<file path="src/rtl/spi_stream_slave.sv">
// spi_stream_slave
//   SPI slave that moves a continuous stream of WIDTH-bit words per chip-select
//   frame between the SPI pins and valid/ready streams in the clk domain.
//   All four SPI modes, MSB/LSB-first, underrun/overrun reporting, explicit
//   MISO output enable.
//
// Parameters
//   WIDTH  bits per word (4..32)
//   FILL   word shifted out when no tx word is available
//   SYNC   synchroniser depth on select/mclk/mosi (2..4)
//
// Ports
//   clk, reset            system clock, async active-high reset
//   cpol, cpha, lsb_first SPI mode and bit order (static while select high)
//   select, mclk, mosi    SPI pins (asynchronous)
//   miso, miso_oe         SPI data out (registered) and pad output enable
//   tx_data/valid/ready   outgoing word stream (tx_ready = consumed this cycle)
//   rx_data/valid/ready   incoming word stream (rx_valid held until accepted)
//   busy, start, done     frame active / frame start pulse / frame end pulse
//   tx_underrun           FILL was loaded instead of tx_data
//   rx_overrun            a completed word was dropped
//   partial               frame ended mid-word (pulses with done)

module spi_stream_slave #(
  parameter int                 WIDTH = 8,
  parameter logic [WIDTH-1:0]   FILL  = {WIDTH{1'b1}},
  parameter int                 SYNC  = 2
) (
  input  logic             clk,
  input  logic             reset,
  input  logic             cpol,
  input  logic             cpha,
  input  logic             lsb_first,
  input  logic             select,
  input  logic             mclk,
  input  logic             mosi,
  output logic             miso,
  output logic             miso_oe,
  input  logic [WIDTH-1:0] tx_data,
  input  logic             tx_valid,
  output logic             tx_ready,
  output logic [WIDTH-1:0] rx_data,
  output logic             rx_valid,
  input  logic             rx_ready,
  output logic             busy,
  output logic             start,
  output logic             done,
  output logic             tx_underrun,
  output logic             rx_overrun,
  output logic             partial
);

  localparam int             BW      = (WIDTH > 1) ? $clog2(WIDTH) : 1;
  localparam logic [BW-1:0]  MSB_POS = BW'(WIDTH - 1);

  typedef enum logic {IDLE, ACTIVE} state_t;

  // ---------------------------------------------------------------------------
  // Synchronisers. fill_sh shifts in ones after reset so we know when the
  // select synchroniser holds a genuine post-reset pin sample.
  // ---------------------------------------------------------------------------
  logic [SYNC-1:0] sel_sh, clk_sh, dat_sh, fill_sh;
  logic            mclk_q;

  always_ff @(posedge clk or posedge reset) begin
    if (reset) begin
      sel_sh  <= '0;
      clk_sh  <= '0;
      dat_sh  <= '0;
      fill_sh <= '0;
      mclk_q  <= 1'b0;
    end else begin
      sel_sh  <= {sel_sh[SYNC-2:0], select};
      clk_sh  <= {clk_sh[SYNC-2:0], mclk};
      dat_sh  <= {dat_sh[SYNC-2:0], mosi};
      fill_sh <= {fill_sh[SYNC-2:0], 1'b1};
      mclk_q  <= clk_sh[SYNC-1];
    end
  end

  logic sel_s, mclk_s, mosi_s;
  assign sel_s  = sel_sh[SYNC-1];
  assign mclk_s = clk_sh[SYNC-1];
  assign mosi_s = dat_sh[SYNC-1];

  // ---------------------------------------------------------------------------
  // Edge classification
  // ---------------------------------------------------------------------------
  state_t           state;
  logic             armed;
  logic [BW-1:0]    bi;
  logic [WIDTH-1:0] tx_word;
  logic [WIDTH-1:0] rx_sh;

  logic rise, fall, lead, trail, active;
  logic smp, stp, start_c, stop_c, last_bit, word_done, load;

  assign rise   = mclk_s & ~mclk_q;
  assign fall   = ~mclk_s & mclk_q;
  assign lead   = cpol ? fall : rise;
  assign trail  = cpol ? rise : fall;
  assign active = (state == ACTIVE);

  // mclk edges only count inside a frame that is still selected; a select
  // fall in the same cycle wins and ends the frame.
  assign smp = active & sel_s & (cpha ? trail : lead);
  assign stp = active & sel_s & (cpha ? lead  : trail);

  // armed blocks joining a frame that was already running when reset released
  assign start_c   = ~active & armed & sel_s;
  assign stop_c    = active & ~sel_s;
  assign last_bit  = (bi == MSB_POS);
  assign word_done = smp & last_bit;
  assign load      = start_c | word_done;

  // Handshake completes in the cycle the word is latched.
  assign tx_ready  = load & tx_valid;

  logic [BW-1:0]    pos;
  logic [WIDTH-1:0] ld_word;
  logic [WIDTH-1:0] rx_word;

  assign pos     = lsb_first ? bi : (MSB_POS - bi);
  assign ld_word = tx_valid ? tx_data : FILL;

  // Received word including the bit being sampled this cycle.
  always_comb begin
    rx_word      = rx_sh;
    rx_word[pos] = mosi_s;
  end

  // ---------------------------------------------------------------------------
  // Frame FSM and datapath
  // ---------------------------------------------------------------------------
  always_ff @(posedge clk or posedge reset) begin
    if (reset) begin
      state       <= IDLE;
      armed       <= 1'b0;
      bi          <= '0;
      tx_word     <= '0;
      rx_sh       <= '0;
      miso        <= 1'b0;
      miso_oe     <= 1'b0;
      rx_data     <= '0;
      rx_valid    <= 1'b0;
      busy        <= 1'b0;
      start       <= 1'b0;
      done        <= 1'b0;
      partial     <= 1'b0;
      tx_underrun <= 1'b0;
      rx_overrun  <= 1'b0;
    end else begin
      start       <= 1'b0;
      done        <= 1'b0;
      partial     <= 1'b0;
      tx_underrun <= 1'b0;
      rx_overrun  <= 1'b0;

      if (fill_sh[SYNC-1] & ~sel_s)
        armed <= 1'b1;

      if (load) begin
        tx_word     <= ld_word;
        tx_underrun <= ~tx_valid;
      end

      // rx delivery; a pending word blocks a new one unless it is being
      // accepted in this very cycle.
      if (word_done) begin
        if (!rx_valid || rx_ready) begin
          rx_data  <= rx_word;
          rx_valid <= 1'b1;
        end else begin
          rx_overrun <= 1'b1;
        end
      end else if (rx_valid && rx_ready) begin
        rx_valid <= 1'b0;
      end

      case (state)
        IDLE: begin
          if (start_c) begin
            state   <= ACTIVE;
            busy    <= 1'b1;
            start   <= 1'b1;
            bi      <= '0;
            rx_sh   <= '0;
            miso    <= ld_word[lsb_first ? '0 : MSB_POS];
            miso_oe <= 1'b1;
          end
        end
        ACTIVE: begin
          if (stop_c) begin
            state   <= IDLE;
            busy    <= 1'b0;
            done    <= 1'b1;
            partial <= (bi != '0);
            miso_oe <= 1'b0;
            bi      <= '0;
          end else if (smp) begin
            rx_sh <= rx_word;
            bi    <= last_bit ? '0 : bi + BW'(1);
          end else if (stp) begin
            miso <= tx_word[pos];
          end
        end
        default: state <= IDLE;
      endcase
    end
  end

endmodule

</file>
<file path="config.mk">
export PLATFORM = ihp-sg13g2
export DESIGN_NAME = spi_stream_slave
export DESIGN_NICKNAME = d
export VERILOG_FILES = /design/src/rtl/spi_stream_slave.sv
export SDC_FILE = /design/constraint.sdc
export NUM_CORES = 1
export LEC_CHECK = 0
export ABC_CLOCK_PERIOD_IN_PS = 1800
export BUFFER_PORTS_ARGS = -buffer_cell sg13g2_buf_1
export CORE_ASPECT_RATIO = 0.75
export CORE_UTILIZATION = 35
export CTS_CLUSTER_DIAMETER = 100
export CTS_CLUSTER_SIZE = 6
export DETAILED_ROUTE_END_ITERATION = 6
export GPL_ROUTABILITY_DRIVEN = 1
export PLACE_DENSITY_LB_ADDON = 0.3
export SLEW_MARGIN = 20
export SYNTH_ARGS = -nofsm -noshare
export SYNTH_HDL_FRONTEND = slang
export SYNTH_SLANG_ARGS = --single-unit
</file>
<file path="constraint.sdc">
create_clock -name clk -period 1.8 [get_ports clk]
set_clock_uncertainty 0.2 [all_clocks]
set_input_delay 0.27 -clock clk [delete_from_list [all_inputs] [get_ports clk]]
set_output_delay 0.27 -clock clk [all_outputs]
set_load 0.03 [all_outputs]
</file>
# --- Word-level counts from Yosys, hierarchy flattened ---
# Cells that the tools add are included.
classes:
  n_div: 0
  n_shift: 0
  reduce_logical: 12
  order_cmp: 3
  n_mul: 0
  add_sub_neg: 2
  n_eq_ne: 9
  muxes: 45
  n_bitwise: 17
ops:
  columns: ["op", "n"]
  rows:
  - ["$mux 8", 4]
  - ["$mux 1", 26]
  - ["$mux 3", 6]
  - ["$pmux 8 s2", 1]
  - ["$and 1x1->1", 11]
  - ["$bwmux 8", 1]
  - ["$lt 3x4->1 const B", 2]
  - ["$ne 2x1->1 const B", 4]
  - ["$reduce_and 2->1", 4]
  - ["$bmux 1 s3", 2]
  - ["$ne 2x2->1 const B", 3]
  - ["$pmux 1 s2", 3]
  - ["$pmux 3 s2", 1]
  - ["$not 1->1", 5]
  - ["$reduce_and 4->1", 1]
  - ["$add 3x1->3 const B", 1]
  - ["$demux 1 s3", 1]
  - ["$eq 3x3->1 const B", 1]
  - ["$ge 3x1->1 const B", 1]
  - ["$ne 3x1->1 const B", 1]
  - ["$reduce_and 3->1", 1]
  - ["$reduce_bool 3->1", 1]
  - ["$sub 3x3->3 const A", 1]
  - ["$logic_and 1x1->1", 2]
  - ["4 further kinds", 4]
word_totals:
  ram_bits: 0
  regBits: 46
  out_inout_bits: 18
  memories: 0
  inputBits: 18
  word_cells: 107
  latch_bits: 0
  mem_bits_ro: 0

# --- Longest topological paths before layout ---
# Gate-level depths: netlist of the first run.
logic_depth:
  depth_word: 10
  mapped_depth: 7

# --- Least setup slack after synthesis of the first run ---
# Ideal clock, no wire load.
synth_timing:
  path_type: "in2out"
  start: "input port cpol"
  end: "output port tx_ready"
  path_buffers: 1
  arrival_ps: 1130
  slack_ps: 200
  stages: 6
  path_cell_list: "xnor2_1 mux2_1 nor4_1 or2_1 buf_4 and2_1"
synth_between:
  elab_chain_cells: 6
  elab_cells_between_ends: 7
  classes_between: "3 x mux; 4 x bitwise"
synth_lines:
  columns: ["item", "line", "source"]
  rows:
  - ["start: declaration", "31", "input logic cpol,"]
  - ["$mux 1, on equally long branches", "100, 101", null]
  - ["$mux 1 *", "106", "assign smp = active & sel_s & (cpha ? trail : lead);"]
  - ["$and 1x1->1 *", "106", null]
  - ["$and 1x1->1 *", "113", "assign word_done = smp & last_bit;"]
  - ["$or 1x1->1 *", "114", "assign load = start_c | word_done;"]
  - ["$and 1x1->1 *", "117", "assign tx_ready = load & tx_valid;"]
  - ["end: declaration", "41", "output logic tx_ready,"]
# Every way passes the cells marked *; elsewhere a longest branch is shown, timed or not.

# --- Worst setup path in the final report of the first run ---
# Same ends and word-level chain as after synthesis.

==> impl_metrics.ini, run 1 <==
[status]
outcome = finished with violations
violations = hold timing

[timing]
maxSlewHeadroom_pct = 88.7
hold_violations = 1
fin_crit_sh_pct = 91.7
drv_fanout = 0
grt_setup_unrepaired = false
worst_pin_slew_ps = 283
timing.hold.ws_ps = -1.57
timing.fmax_mhz = 606
finalCriticalPeriod_ps = 1650
setup_viol = 0
report.final.slew_viol_count = 0
tns_ps = 0

[global_route]
grt_pass1_wl_um = 12400
grt_max_degree = 9
first_global_vias = 2010
grt_usage_pct = 5.12
grt-ovfl-total = 0
grt_antenna_before_repair = 0

[floorplanning]
rows = 24
start_util_pct = 37.1
dieWidth_um = 162
n_tap_cell = 0
die_h_um = 131
dieArea_um2 = 21200
ioPinCount = 36
coreArea_um2 = 11500

[logic_synthesis]
synthTopCellsByArea = dfrbpq_1, mux2_1, o21ai_1
synth.most_common_cell = dfrbpq_1
ys_seq_elements = 46
yosys_warnings = 1
ys_seq_area_share_pct = 52.9
synth_area_per_cell_um2 = 17.7
ys_types = 27
synth_commonest_cells = dfrbpq_1, mux2_1, inv_1, nor2_1, nand2_1
synth_top_area_share_pct = 52.9
syn_inst = 241
synth_area_um2 = 4260
yosysTopAreaCell = dfrbpq_1
synth_top_flop_cell = dfrbpq_1
syn_nets = 259

[finish]
area_growth_syn_to_layout_pct = 14.3
antennaDiodeCount = 0
n_fill_cell = 710
ff_latch_area_um2 = 2250
multi_input_area_um2 = 1790
drive_gt1_share_pct = 5.50
nets = 327

[pwr]
p_sw_share_pct = 18.7
power.total_mw = 2.12
ir_drop_mv = 5.18
clock_power_share_pct = 19.5
switchingPower_mw = 0.398
power_frac_comb_pct = 12.0
p_int_mw = 1.73
leakagePower_nw = 433
p_seq_share_pct = 68.5
powerDensity_nw_per_um2 = 436

[job]
drv_cap = 0

[critical_path]
critPathArrivalTime_ps = 1180
rr_worst_depth = 6
ff2ff_setup_slack_ps = 330
cp-start-kind = primary input
worstSetupPathDepth = 7
crit_top_cell = buf_1
crit_fanout = 2
crit_path_top_delay_cell = mux2_1
slowest_delay_ps = 210
cp_cell_sequence = buf_1 -> xnor2_1 -> mux2_1 -> nor4_2 -> or2_1 -> and2_1 -> buf_1
path_delay_family = simple AND/OR/NAND/NOR gates
crit_buf_inv = 2
cp.required_ps = 1330
path_class = in -> out
worstSetupEndpointType = primary output

[detailed_routing]
routed_wl_um = 7650
wire_per_inst_um = 24.8
drc_errors = 0
firstDrtPassIters = 4
ant_nets = 0
initialDrtViolationCount = 68
vias = 1903
via_per_inst = 6.16

[clock_tree]
clk_pin_slew_worst_paths_ps = 40
cts_buffers = 9
cts_tree = built
insertion_delay_ps = 240
numClockSinks = 46
root_buffer = buf_4
ctsLongestPathBuffers = 2
htree_levels = 3

[placement]
dpl.hpwl_um = 5960
globalplace.congestion = 0.467
port-buffer-count = 35

[worst_hold_path]
hp-class = reg -> reg
min_path_cells = 0
what timing repair did:
action	CTS	global route
gates resized for setup	0	1
setup buffers	0	0
hold buffers	6	0
endpoints found under the hold margin	6	0
endpoints found under the setup margin	0	1
layer usage:
metal	routed length (um)	global-route usage, %	vias to the layer above
Metal1	-	-	1009
Metal2	3690	11.2	875
Metal3	3910	9.41	19
Metal4	46	0	0
Metal5	0	0	-
path summary, 6_finish.rpt:
path,endpoint,startpoint
worst max-delay path,tx_ready,cpol
worst min-delay path,clk_sh[1]$_DFF_PP0_,clk_sh[0]$_DFF_PP0_
worst max register to register,rx_data[3]$_DFFE_PP0P_,bi[0]$_DFFE_PP0P_
worst min register to register,clk_sh[1]$_DFF_PP0_,clk_sh[0]$_DFF_PP0_
max in group asynchronous,partial$_DFF_PP0_,reset
min in group asynchronous,rx_sh[2]$_DFFE_PP0P_,reset
power by group through the flow:
stage	clock network (mW)	logic (mW)	registers, mW
final	0.415	0.255	1.45
after detailed placement	0	0.248	1.47
after global routing	0.472	0.284	1.46
after CTS	0.425	0.256	1.45
after global placement	0	0.242	1.47
after floorplan	0	0.179	1.47
stage by stage:
| step | hold WS (ps) | setup slack [ps] | utilization [%] | std cells | area [um2] |
|---|---|---|---|---|---|
| after global placement | -16.2 | 93.7 | 40.2 | 292 | 4620 |
| after detailed placement | -15.8 | 44.1 | 40.2 | 292 | 4620 |
| after CTS | 0.628 | 70.3 | 42.3 | 309 | 4860 |
| after floorplan | -16.4 | 200 | - | 241 | 4260 |
| final | -1.57 | 149 | 42.4 | 309 | 4870 |
| after global routing | 3.01 | 49.1 | 42.4 | 309 | 4870 |
flip-flops by register name, indices dropped and copies added (netlist names), 2 cells and up:
register / flops
rx_data: 8
bi: 3
fill_sh: 2
sel_sh: 2
tx_word: 8
dat_sh: 2
rx_sh: 8
clk_sh: 2
placed cells by master (no fill, tap or decap), types with 6 or more instances in the layout:
master         count
inv_1             19
buf_1             60
nor2_1            17
dlygate4sd3_1      6
a221oi_1           8
nor2b_1            7
mux2_1            26
buf_4              9
a22oi_1            9
nand2_1           16
nand2b_1          12
buf_2              6
dfrbpq_1          46
nand3_1            6
a21o_1             8
a21oi_1            9
o21ai_1           15
nor3_1            10
area by class of cell:
class,count,area share (%)
repair buffers,72,12.1
inverters,17,1.90
flip-flops and latches,46,46.2
clock inverters,2,0.223
multi-input cells,162,36.7
clock buffers,9,2.68
tie cells,1,0.149
cells by family (layout without fill, tap and decap cells):
group | count (synthesis) | count (layout) | synth area share (%)
DFF | 46 | 46 | 52.9
and+or+nand+nor | 84 | 84 | 17.2
xor gates and xnor gates | 3 | 3 | 1.02
muxes | 26 | 26 | 11.1
other | 1 | 1 | 0.170
buffers and inverters | 32 | 100 | 5.23
AOI/OAI and AO/OA | 49 | 49 | 12.5
Power figures use the tool's default switching activity.
==> inputs of run 2 (changes only) <==
--- a/config.mk
+++ b/config.mk
@@ -5,9 +5,10 @@
 export SDC_FILE = /design/constraint.sdc
 export NUM_CORES = 1
 export LEC_CHECK = 0
-export ABC_CLOCK_PERIOD_IN_PS = 1800
+export ABC_CLOCK_PERIOD_IN_PS = 1950
 export BUFFER_PORTS_ARGS = -buffer_cell sg13g2_buf_1
 export CORE_ASPECT_RATIO = 0.75
+export CORE_MARGIN = 18
 export CORE_UTILIZATION = 35
 export CTS_CLUSTER_DIAMETER = 100
 export CTS_CLUSTER_SIZE = 6
==> constraint.sdc (replaced) <==
create_clock -name clk -period 1.95 [get_ports clk]
set_clock_uncertainty 0.2 [all_clocks]
set_input_delay 0.2925 -clock clk [delete_from_list [all_inputs] [get_ports clk]]
set_output_delay 0.2925 -clock clk [all_outputs]
set_load 0.03 [all_outputs]
==> run 2 against run 1 <==
The flow now finishes without violations. Wire length down 1.2%. Sequential power fell by 8%. Via count down 0.53%. Largest cell class unchanged. Highest routed layer unchanged.
==> impl_metrics.ini, run 2 (same netlist as run 1, synthesis figures left out) <==
[status]
outcome = finished clean

[clock_tree]
cts_buffers = 9
htree_levels = 3
clk_pin_slew_worst_paths_ps = 40
insertion_delay_ps = 230
hold_buffers = 6
postCtsResizedCells = 0
ctsLongestPathBuffers = 2
numClockSinks = 46
root_buffer = buf_4
cts_setup_buffers = 0
cts_tree = built

[floorplanning]
ioPinCount = 36
die_h_um = 132
dieWidth_um = 163
rows = 25
start_util_pct = 35.5
coreArea_um2 = 12000
n_tap_cell = 0
dieArea_um2 = 21500

[critical_path]
cp-start-kind = primary input
cp-startpoint = cpol
path_class = in -> out
r2r-start = bi[0]$_DFFE_PP0P_
crit_fanout = 3
cp.required_ps = 1460
critPathArrivalTime_ps = 1310
worstSetupEndpointType = primary output

[timing]
maxSlewHeadroom_pct = 89.0
timing.fmax_mhz = 555
grt_setup_unrepaired = false
fin_ws_ps = 150
setup_viol = 0
worst_pin_slew_ps = 276
hold_violations = 0
fin_crit_sh_pct = 92.3
finalCriticalPeriod_ps = 1800
report.final.slew_viol_count = 0
tns_ps = 0
drv_fanout = 0

[detailed_routing]
initialDrtViolationCount = 122
drc_errors = 0
via_per_inst = 6.13
vias = 1893
routed_wl_um = 7550
wire_per_inst_um = 24.4
top_layer = Metal4
wl_metal4_um = 55
firstDrtPassIters = 4
metal2_length_um = 3450
route.metal3.wl_um = 4050
ant_nets = 0

[finish]
mostFrequentLayoutCells = buf_1, dfrbpq_1, mux2_1
stdcell_count = 309
drive_gt1_share_pct = 3.56
antennaDiodeCount = 0
area_growth_syn_to_layout_pct = 13.8
largest_registers = rx_data x8, rx_sh x8, tx_word x8
finalInstanceArea_um2 = 4850
utilization_pct = 40.4
nets = 327
mostFrequentLayoutCell = buf_1

[placement]
placed_area_um2 = 4610
dp_slack_ps = 132
globalplace.congestion = 0.467
placed_cells = 292
dpl.hpwl_um = 5860
port-buffer-count = 35

[global_route]
grt_max_degree = 9
grt_usage_pct = 5.00
grt_pass1_wl_um = 12200
grt_antenna_before_repair = 0
grt-ovfl-total = 0
first_global_vias = 2044

[pwr]
powerDensity_nw_per_um2 = 402
leakagePower_nw = 466
ir_drop_mv = 7.38

[worst_hold_path]
hold_start = clk_sh[0]$_DFF_PP0_
hp-class = reg -> reg

[job]
drv_cap = 0
-- run 2: changes by cell type in the layout (fill, tap and decap cells not counted) --
cell	change
nor4_1	+1
buf_2	-5
buf_1	+5
nor4_2	-1
-- run 2: final cells by class --
| cell class | count | area (um2) |
|---|---|---|
| tie cells | 1 | 7.26 |
| fillers | 765 | 7170 |
| clock inverters | 2 | 10.9 |
| flip-flops and latches | 46 | 2250 |
| inverters | 17 | 92.5 |
| multi-input cells | 162 | 1780 |
| repair buffers | 72 | 579 |
| clock buffers | 9 | 131 |
-- run 2: power breakdown --
| group | total [mW] | internal, mW | switching (mW) |
|---|---|---|---|
| logic | 0.235 | 0.102 | 0.133 |
| clock network | 0.375 | 0.173 | 0.202 |
| registers | 1.34 | 1.32 | 0.0233 |
| total | 1.95 | 1.59 | 0.358 |
-- run 2: per-layer routing --
metal | track usage, % | vias to the layer above
Metal3 | 9.63 | 19
Metal4 | 0 | 0
Metal5 | 0 | -
Metal2 | 10.4 | 865
Metal1 | - | 1009
-- run 2: worst max-delay path: stages --
cell and delay (ps):
buf_1 60, xnor2_1 140, mux2_1 230, nor4_1 190
or2_1 150, and2_1 100, buf_1 150
-- run 2: path summary, 6_finish.rpt --
check                      slack [ps]                endpoint  depth (start not counted)
max                               150                tx_ready                          7
max reg2reg                       480    rx_sh[4]$_DFFE_PP0P_                          6
min                                 4     clk_sh[1]$_DFF_PP0_                          0
max in group asynchronous         910  tx_word[1]$_DFFE_PP0P_                          4
min in group asynchronous         100     dat_sh[0]$_DFF_PP0_                          2
min reg2reg                         4     clk_sh[1]$_DFF_PP0_                          0
-- run 2: stage by stage --
stage | power (mW) | hold slack [ps]
5_1_grt | 2.03 | 12.5
3_3_place_gp | 1.58 | -16.3
6_report | 1.95 | 3.65
3_5_place_dp | 1.58 | -15.8
2_1_floorplan | 1.52 | -16.4
4_1_cts | 1.96 | 4.78
==> inputs of run 3 (changes only) <==
--- a/config.mk
+++ b/config.mk
@@ -5,7 +5,7 @@
 export SDC_FILE = /design/constraint.sdc
 export NUM_CORES = 1
 export LEC_CHECK = 0
-export ABC_CLOCK_PERIOD_IN_PS = 1950
+export ABC_CLOCK_PERIOD_IN_PS = 2320
 export BUFFER_PORTS_ARGS = -buffer_cell sg13g2_buf_1
 export CORE_ASPECT_RATIO = 0.75
 export CORE_MARGIN = 18
==> constraint.sdc (replaced) <==
create_clock -name clk -period 2.32 [get_ports clk]
set_clock_uncertainty 0.2 [all_clocks]
set_input_delay 0.348 -clock clk [delete_from_list [all_inputs] [get_ports clk]]
set_output_delay 0.348 -clock clk [all_outputs]
set_load 0.03 [all_outputs]
==> run 3 against run 2 <==
The run now ends with hold timing unresolved. Sequential power fell by 16%. Sequential share of layout area grew 0.31 points. Setup slack improved by 250 ps. Design area shrank 0.67%. Power decreased by 16%. Global-route usage shrank 0.083 points. Highest routed layer unchanged.
==> impl_metrics.ini, run 3 (same netlist as run 1, synthesis figures left out) <==
[detailed_routing]
routed_wl_um = 7450
metal2_length_um = 3500
ant_nets = 0
drc_errors = 0
vias = 1870
route.metal3.wl_um = 3860
wire_per_inst_um = 24.3
firstDrtPassIters = 4
initialDrtViolationCount = 115
via_per_inst = 6.11
wl_metal4_um = 89

[global_route]
grt_usage_pct = 4.91
first_global_vias = 1946
grt-ovfl-total = 0
grt_antenna_before_repair = 0
grt.busiest_layer = Metal2
grt_util_metal4_pct = 0
grt_util_metal3_pct = 9.07
grt_pass1_wl_um = 11900
grt_use_metal2_pct = 10.7
grt_max_degree = 9

[placement]
dpl.hpwl_um = 5740
dp_slack_ps = 396
globalplace.congestion = 0.462
placed_cells = 290
port-buffer-count = 35

[timing]
finalCriticalPeriod_ps = 1920
timing.hold.ws_ps = -0.220
tns_ps = 0
report.final.slew_viol_count = 0
timing.fmax_mhz = 520
drv_fanout = 0
grt_setup_unrepaired = false
maxSlewHeadroom_pct = 88.2
worst_pin_slew_ps = 296
fin_crit_sh_pct = 82.9
hold_violations = 1
fin_ws_ps = 396
setup_viol = 0

[job]
drv_cap = 0

[finish]
drive_gt1_share_pct = 3.27
mostFrequentLayoutCells = buf_1, dfrbpq_1, mux2_1
antennaDiodeCount = 0
mostFrequentLayoutCell = buf_1
largest_registers = rx_data x8, rx_sh x8, tx_word x8
area_growth_syn_to_layout_pct = 13.1
stdcell_count = 306
nets = 324

[floorplanning]
coreArea_um2 = 12000
start_util_pct = 35.5
ioPinCount = 36
die_h_um = 132
dieArea_um2 = 21500
n_tap_cell = 0
dieWidth_um = 163
rows = 25

[clock_tree]
postCtsResizedCells = 0
root_buffer = buf_4
htree_levels = 3
cts_tree = built
numClockSinks = 46
cts_setup_buffers = 0
ctsLongestPathBuffers = 2
insertion_delay_ps = 240
clk_pin_slew_worst_paths_ps = 40
cts_buffers = 9

[status]
violations = hold timing
outcome = finished with violations

[worst_hold_path]
min_path_cells = 0
hp-class = reg -> reg
hold_start = fill_sh[0]$_DFF_PP0_
min_to = fill_sh[1]$_DFF_PP0_

[critical_path]
rr_endpoint = rx_sh[3]$_DFFE_PP0P_
worstSetupEndpointType = primary output
cp-start-kind = primary input
critPathArrivalTime_ps = 1380
crit_fanout = 3
rr_worst_depth = 6
cp.required_ps = 1770
r2r-start = bi[2]$_DFFE_PP0P_
path_class = in -> out
ff2ff_setup_slack_ps = 730

[pwr]
leakagePower_nw = 473
ir_drop_mv = 2.84
powerDensity_nw_per_um2 = 340
run 3: changes by cell type in the layout (fill, tap and decap cells not counted), sizes merged:
cell,before,now
buf,75,73
dlygate4sd3,6,5
run 3: power breakdown:
| group | switching [mW] | internal [mW] |
|---|---|---|
| clock network | 0.170 | 0.145 |
| registers | 0.0206 | 1.11 |
| logic | 0.110 | 0.0846 |
run 3: worst max-delay path, cell delays in order:
cell	delay [ps]
buf_1	60
xnor2_1	130
mux2_1	230
nor4_1	200
or2_1	160
and2_1	100
buf_1	150
run 3: per-layer routing:
layer | part of all wire [%] | vias to the layer above
Metal1 | - | 1006
Metal2 | 47 | 844
Metal3 | 52 | 20
Metal4 | 1.2 | 0
Metal5 | 0 | -
run 3: worst max path at each step:
stage | start | to | depth (start not counted)
CTS | cpol | tx_ready | 7
detailed placement | cpol | tx_ready | 7
global route | cpol | tx_ready | 7
floorplan | cpol | tx_ready | 6
global placement | cpol | tx_ready | 7
finish | cpol | tx_ready | 7
run 3: stage by stage:
step	hold WS, ps	utilization [%]	power, mW	area, um2
6_report	-0.220	40.1	1.64	4820
5_1_grt	5.63	40.1	1.70	4820
4_1_cts	3.87	40.1	1.65	4820
3_5_place_dp	-15.8	38.2	1.33	4600
3_3_place_gp	-16.2	38.2	1.33	4600
2_1_floorplan	-16.4	-	1.28	4260
run 3: final cells by class:
cell class,count,area [um2]
fill,738,7200
sequential,46,2250
multi-input combinational,162,1780
timing repair buffer,69,546
clock buffer,9,131
inverter,17,92.5
clock inverter,2,10.9
tie,1,7.26
run 3: what timing repair did:
action,4_1_cts,5_1_grt
hold buffers,5,0
hold endpoints to repair,5,0
endpoints found under the setup margin,0,0
